`src/rtl/neuron_mac_pipe.sv`:
```
// Pipelined fixed-point neuron: MUL -> saturating ACC -> activation/clamp,
// one result per vector on a valid/ready output with back-pressure.
module neuron_mac_pipe #(
    parameter int N       = 32,
    parameter int FRAC    = 20,
    parameter int G       = 8,
    parameter int LEAK_SH = 3
) (
    input  logic         clk,
    input  logic         reset,
    input  logic         in_valid,
    output logic         in_ready,
    input  logic [N-1:0] w,
    input  logic [N-1:0] x,
    input  logic         in_last,
    input  logic [1:0]   act_mode,
    output logic         out_valid,
    input  logic         out_ready,
    output logic [N-1:0] out_data,
    output logic         out_ovf
);
    localparam int ACC_W = N + G;
    localparam int P_W   = 2 * N;

    localparam logic [1:0] ST_ACC   = 2'd0;
    localparam logic [1:0] ST_FLUSH = 2'd1;
    localparam logic [1:0] ST_OUT   = 2'd2;

    localparam logic [1:0] MODE_RELU  = 2'd1;
    localparam logic [1:0] MODE_LEAKY = 2'd2;

    localparam logic signed [ACC_W-1:0] ACC_MAX = {1'b0, {(ACC_W-1){1'b1}}};
    localparam logic signed [ACC_W-1:0] ACC_MIN = {1'b1, {(ACC_W-1){1'b0}}};
    localparam logic [N-1:0]            OUT_MAX = {1'b0, {(N-1){1'b1}}};
    localparam logic [N-1:0]            OUT_MIN = {1'b1, {(N-1){1'b0}}};

    logic [1:0] state_q, state_d;
    logic       run_q;
    logic       accept;
    logic       out_hs;

    assign in_ready  = run_q && (state_q == ST_ACC);
    assign out_valid = (state_q == ST_OUT);
    assign accept    = in_valid && in_ready;
    assign out_hs    = out_valid && out_ready;

    // ---------------- Stage 1: multiply, rescale, saturate to ACC_W
    logic signed [P_W-1:0]   w_ext, x_ext, prod, prod_sh;
    logic [P_W-ACC_W:0]      prod_hi;
    logic                    mul_sat_d;
    logic signed [ACC_W-1:0] mul_d;

    logic signed [ACC_W-1:0] mul_q;
    logic                    mul_valid_q, mul_last_q, mul_sat_q;
    logic [1:0]              mul_mode_q;

    assign w_ext   = {{N{w[N-1]}}, w};
    assign x_ext   = {{N{x[N-1]}}, x};
    assign prod    = w_ext * x_ext;
    assign prod_sh = prod >>> FRAC;
    // Bits above the accumulator sign bit must all match it, else the term saturates.
    assign prod_hi = prod_sh[P_W-1:ACC_W-1];

    // NOTE: every combinational output gets a default first so no latch is inferred.
    always_comb begin
        mul_sat_d = !((&prod_hi) || !(|prod_hi));
        mul_d     = prod_sh[ACC_W-1:0];
        if (mul_sat_d) begin
            mul_d = prod_sh[P_W-1] ? ACC_MIN : ACC_MAX;
        end
    end

    // NOTE: sequential state uses non-blocking assignments only.
    always_ff @(posedge clk or posedge reset) begin
        if (reset) begin
            mul_valid_q <= 1'b0;
            mul_last_q  <= 1'b0;
            mul_sat_q   <= 1'b0;
            mul_mode_q  <= 2'd0;
            mul_q       <= '0;
        end else begin
            mul_valid_q <= accept;
            mul_last_q  <= accept && in_last;
            if (accept) begin
                mul_q     <= mul_d;
                mul_sat_q <= mul_sat_d;
                if (in_last) begin
                    mul_mode_q <= act_mode;
                end
            end
        end
    end

    // ---------------- Stage 2: saturating accumulate with sticky overflow
    logic signed [ACC_W:0]   sum;
    logic                    add_sat;
    logic signed [ACC_W-1:0] acc_d;

    logic signed [ACC_W-1:0] acc_q;
    logic                    ovf_q, acc_last_q;
    logic [1:0]              acc_mode_q;

    assign sum = {acc_q[ACC_W-1], acc_q} + {mul_q[ACC_W-1], mul_q};

    always_comb begin
        add_sat = (sum[ACC_W] != sum[ACC_W-1]);
        acc_d   = sum[ACC_W-1:0];
        if (add_sat) begin
            acc_d = sum[ACC_W] ? ACC_MIN : ACC_MAX;
        end
    end

    always_ff @(posedge clk or posedge reset) begin
        if (reset) begin
            acc_q      <= '0;
            ovf_q      <= 1'b0;
            acc_last_q <= 1'b0;
            acc_mode_q <= 2'd0;
        end else begin
            acc_last_q <= mul_valid_q && mul_last_q;
            if (out_hs) begin
                acc_q <= '0;
                ovf_q <= 1'b0;
            end else if (mul_valid_q) begin
                acc_q <= acc_d;
                ovf_q <= ovf_q || mul_sat_q || add_sat;
                if (mul_last_q) begin
                    acc_mode_q <= mul_mode_q;
                end
            end
        end
    end

    // ---------------- Stage 3: activation and clamp to N bits
    logic signed [ACC_W-1:0] act_val;
    logic [ACC_W-N:0]        act_hi;
    logic                    clamp;
    logic [N-1:0]            res_d;

    logic [N-1:0] out_data_q;
    logic         out_ovf_q, res_done_q;

    assign act_hi = act_val[ACC_W-1:N-1];

    always_comb begin
        act_val = acc_q;
        if (acc_q[ACC_W-1]) begin
            if (acc_mode_q == MODE_RELU) begin
                act_val = '0;
            end else if (acc_mode_q == MODE_LEAKY) begin
                act_val = acc_q >>> LEAK_SH;
            end
        end
        clamp = !((&act_hi) || !(|act_hi));
        res_d = act_val[N-1:0];
        if (clamp) begin
            res_d = act_val[ACC_W-1] ? OUT_MIN : OUT_MAX;
        end
    end

    always_ff @(posedge clk or posedge reset) begin
        if (reset) begin
            out_data_q <= '0;
            out_ovf_q  <= 1'b0;
            res_done_q <= 1'b0;
        end else begin
            res_done_q <= acc_last_q;
            if (acc_last_q) begin
                out_data_q <= res_d;
                out_ovf_q  <= ovf_q || clamp;
            end
        end
    end

    assign out_data = out_data_q;
    assign out_ovf  = out_ovf_q;

    // ---------------- Control FSM
    always_comb begin
        state_d = state_q;
        case (state_q)
            ST_ACC:   if (accept && in_last) state_d = ST_FLUSH;
            ST_FLUSH: if (res_done_q)        state_d = ST_OUT;
            ST_OUT:   if (out_ready)         state_d = ST_ACC;
            default:                         state_d = ST_ACC;
        endcase
    end

    // run_q holds off in_ready until the first edge after reset release.
    always_ff @(posedge clk or posedge reset) begin
        if (reset) begin
            state_q <= ST_ACC;
            run_q   <= 1'b0;
        end else begin
            state_q <= state_d;
            run_q   <= 1'b1;
        end
    end
endmodule

```
`config.mk`:
```
export PLATFORM = asap7
export DESIGN_NAME = neuron_mac_pipe
export DESIGN_NICKNAME = d
export VERILOG_FILES = /design/src/rtl/neuron_mac_pipe.sv
export SDC_FILE = /design/constraint.sdc
export NUM_CORES = 2
export LEC_CHECK = 0
export BUFFER_PORTS_ARGS = -buffer_cell BUFx3_ASAP7_75t_R
export CAP_MARGIN = 20
export CORE_MARGIN = 1.5
export CORE_UTILIZATION = 45
export CORNER = BC
export CTS_BUF_LIST = BUFx8_ASAP7_75t_R
export CTS_CLUSTER_DIAMETER = 20
export CTS_CLUSTER_SIZE = 8
export DETAILED_ROUTE_END_ITERATION = 8
export HOLD_SLACK_MARGIN = 15.0
export PLACE_DENSITY = 0.67
export REMOVE_ABC_BUFFERS = 1
export SYNTH_ARGS = -nofsm -noshare
export SYNTH_HDL_FRONTEND = slang
export SYNTH_SLANG_ARGS = --single-unit
```
`constraint.sdc`:
```
# times in ps, capacitances in fF
create_clock -name clk -period 1550 [get_ports clk]
set_input_delay 232.5 -clock clk [delete_from_list [all_inputs] [get_ports clk]]
set_output_delay 232.5 -clock clk [all_outputs]
set_load 5 [all_outputs]
```
==> impl_metrics.yaml <==
yosys:
  synth_cell_types: 48
  synth.ff_latch_count: 126
  synth_area_leaders: "FAx1, AND2x2, INVx1"
  dominantRegCellSynth: "DFFASRHQNx1"
  yosys_warnings: 1
  yosys.area.top_type_share_pct: 32.9
  async_flop_share_pct: 100
  netlist_top_cells_count: "INVx1, AND2x2, FAx1"
  synth_area_um2: 640
  synth_seq_area_share_pct: 7.47
  instance_count_of_the_mapped_netlist: 6043
  post-synth-top-area-cell: "FAx1"
  synth.avg_cell_area_um2: 0.106
  synthMostInstantiatedCell: "INVx1"
worst_setup_path:
  cpMaxStageDelayCell: "FAx1"
  crit_path_max_incr_delay_ps: 162
  cp_data_required_time_ps: 1591
  crit_fanout: 40
  worstSetupPathType: "in2reg"
  element_type_at_the_critical_path_end: "flop"
  cp_data_arrival_time_ps: 1303
  startpoint_type: "input pin"
  path_common_cell: "INVx1"
floorplan:
  coreArea_um2: 1410
  fp.dieH_um: 40.7
  initial_utilization_pct: 45.3
  boundary_pin_count: 106
  design.die.area_um2: 1660
  die_x_um: 40.7
  placementRows: 139
route:
  vias: 43000
  detail_route.iter0.violations: 1086
  detail_route.first_pass.iterations: 6
  wire_per_inst_um: 2.13
  route.antenna.remaining_nets: 0
  route.detailed.vias_per_inst: 6.78
  drc: 0
  wl_um: 13500
timing:
  slew_violations: 0
  worst_clock_skew_ps: 4.20
  final-hold-violation-count: 0
  layout_min_cycle_time_ps: 1262
  timing.fmax_mhz: 792
  timing.setup.tns_ps: 0
  max_transition_margin_pct: 25.5
  setup_viol: 0
  worstMarginPinSlew_ps: 239
  min_period_over_period_pct: 81.4
  rsz0062_at_grt: "no"
clock_tree:
  cts.repair.resized: 0
  cts_tree: "built"
  cts_root_buf: "BUFx8"
  clock-sinks: 126
  worst_skew_pair.late_latency_ps: 48
  clk_pin_slew_worst_paths_ps: 13
  cts_buffer_depth: 2
  postCtsSetupBuffers: 0
  cts-htree-levels: 4
  numCtsBuffers: 17
  postCtsHoldBufs: 0
placed_design:
  gp_congestion: 0.613
  hpwlAfterDp_um: 11100
  port_buffers: 105
final_layout:
  proportion_of_layout_cells_with_a_drive_suffix_above_1_pct: 33.1
  layout.nets: 7078
  layout-area-overhead-vs-synth_pct: 0.887
  insertedDiodeCount: 0
grt:
  largest_net_degree_at_the_start_of_global_routing: 66
  gr-total-overflow: 0
  first_global_vias: 41000
  grt_util_all_layers_pct: 9.94
  grt_first_pass_wirelength_um: 21700
flow_run:
  cap_violations: 0
min_path:
  min-delay-path-class: "reg2reg"
run_status:
  outcome: "finished clean"
-- flip-flops by register name, indices dropped and copies added (netlist names), 2 cells and up --
signal and count:
mul_q 40, state_q 2, out_data 32, acc_mode_q 2, acc_q 40, mul_mode_q 2
-- layout make-up --
cell class                 count  area (um^2)
sequential                   126         47.8
clock inverter                14         1.12
timing repair buffer         109         9.54
multi-input combinational   3560          479
clock buffer                  18         3.15
inverter                    2036         89.1
tap                          348         10.1
tie                          127         5.55
fill                        7479          767
-- routing by layer --
metal	GRT usage, %	wire length [um]	vias up
M1	-	-	14500
M2	26.0	4980	25300
M3	19.3	6440	3005
M4	2.75	1950	116
M5	0.604	121	2
M6	0	1	0
M7	0	0	-
-- path summary, 6_finish.rpt --
kind	from	endpoint	slack [ps]	cells after the start
hold reg to reg	mul_last_q	acc_last_q	40	1
hold / removal	mul_last_q	acc_last_q	40	1
setup / recovery	x[5]	mul_q[2]	288	30
min in group asynchronous	reset	out_data[6]	204	2
max in group asynchronous	reset	mul_q[33]	1222	3
setup reg to reg	acc_q[0]	acc_q[31]	823	24
-- kinds of logic after synthesis --
logic type	Yosys count	share of synthesized area (%)
adder cells (fa/ha/maj)	1156	35.5
AND/OR/NAND/NOR	1599	22.0
buffers and inverters	2356	17.6
other	1	0.00684
XOR/XNOR	370	9.29
AO/OA/AOI/OAI	435	8.09
flip-flops	126	7.47
-- critical path: cells and delay by family --
family,cells,cell delay [ps]
compound gates,4,104
xor+xnor,5,183
fa+ha+maj,7,424
buf+inv,7,98
simple gates,7,210
-- cells in the final DEF (no fill, tap or decap), types with 93 or more instances in the layout --
master and instances:
AND2x2 1034, AND3x1 101, BUFx3 109, DFFASRHQNx1 126, FAx1 1030, INVx1 2034, MAJx2 126, NAND2x1 182
OA21x2 125, OR2x2 93, TIEHIx1 127, XNOR2x2 232, XOR2x2 134
-- through the flow --
stage / std cells / instance area, um^2 / worst slack, ps / utilization, % / hold slack, ps
finish: 6338 / 645 / 288 / 45.7 / 40.1
global route: 6338 / 645 / 254 / 45.7 / 41.9
CTS: 6338 / 645 / 306 / 45.7 / 40.1
detailed placement: 6306 / 641 / 259 / 45.4 / 40.4
global placement: 6306 / 641 / 262 / 45.4 / 39.4
floorplan: 5849 / 621 / 398 / - / 37.5
Power is not shown: default switching activity piles up to over one toggle a cycle in this logic, so the estimate is an artifact.
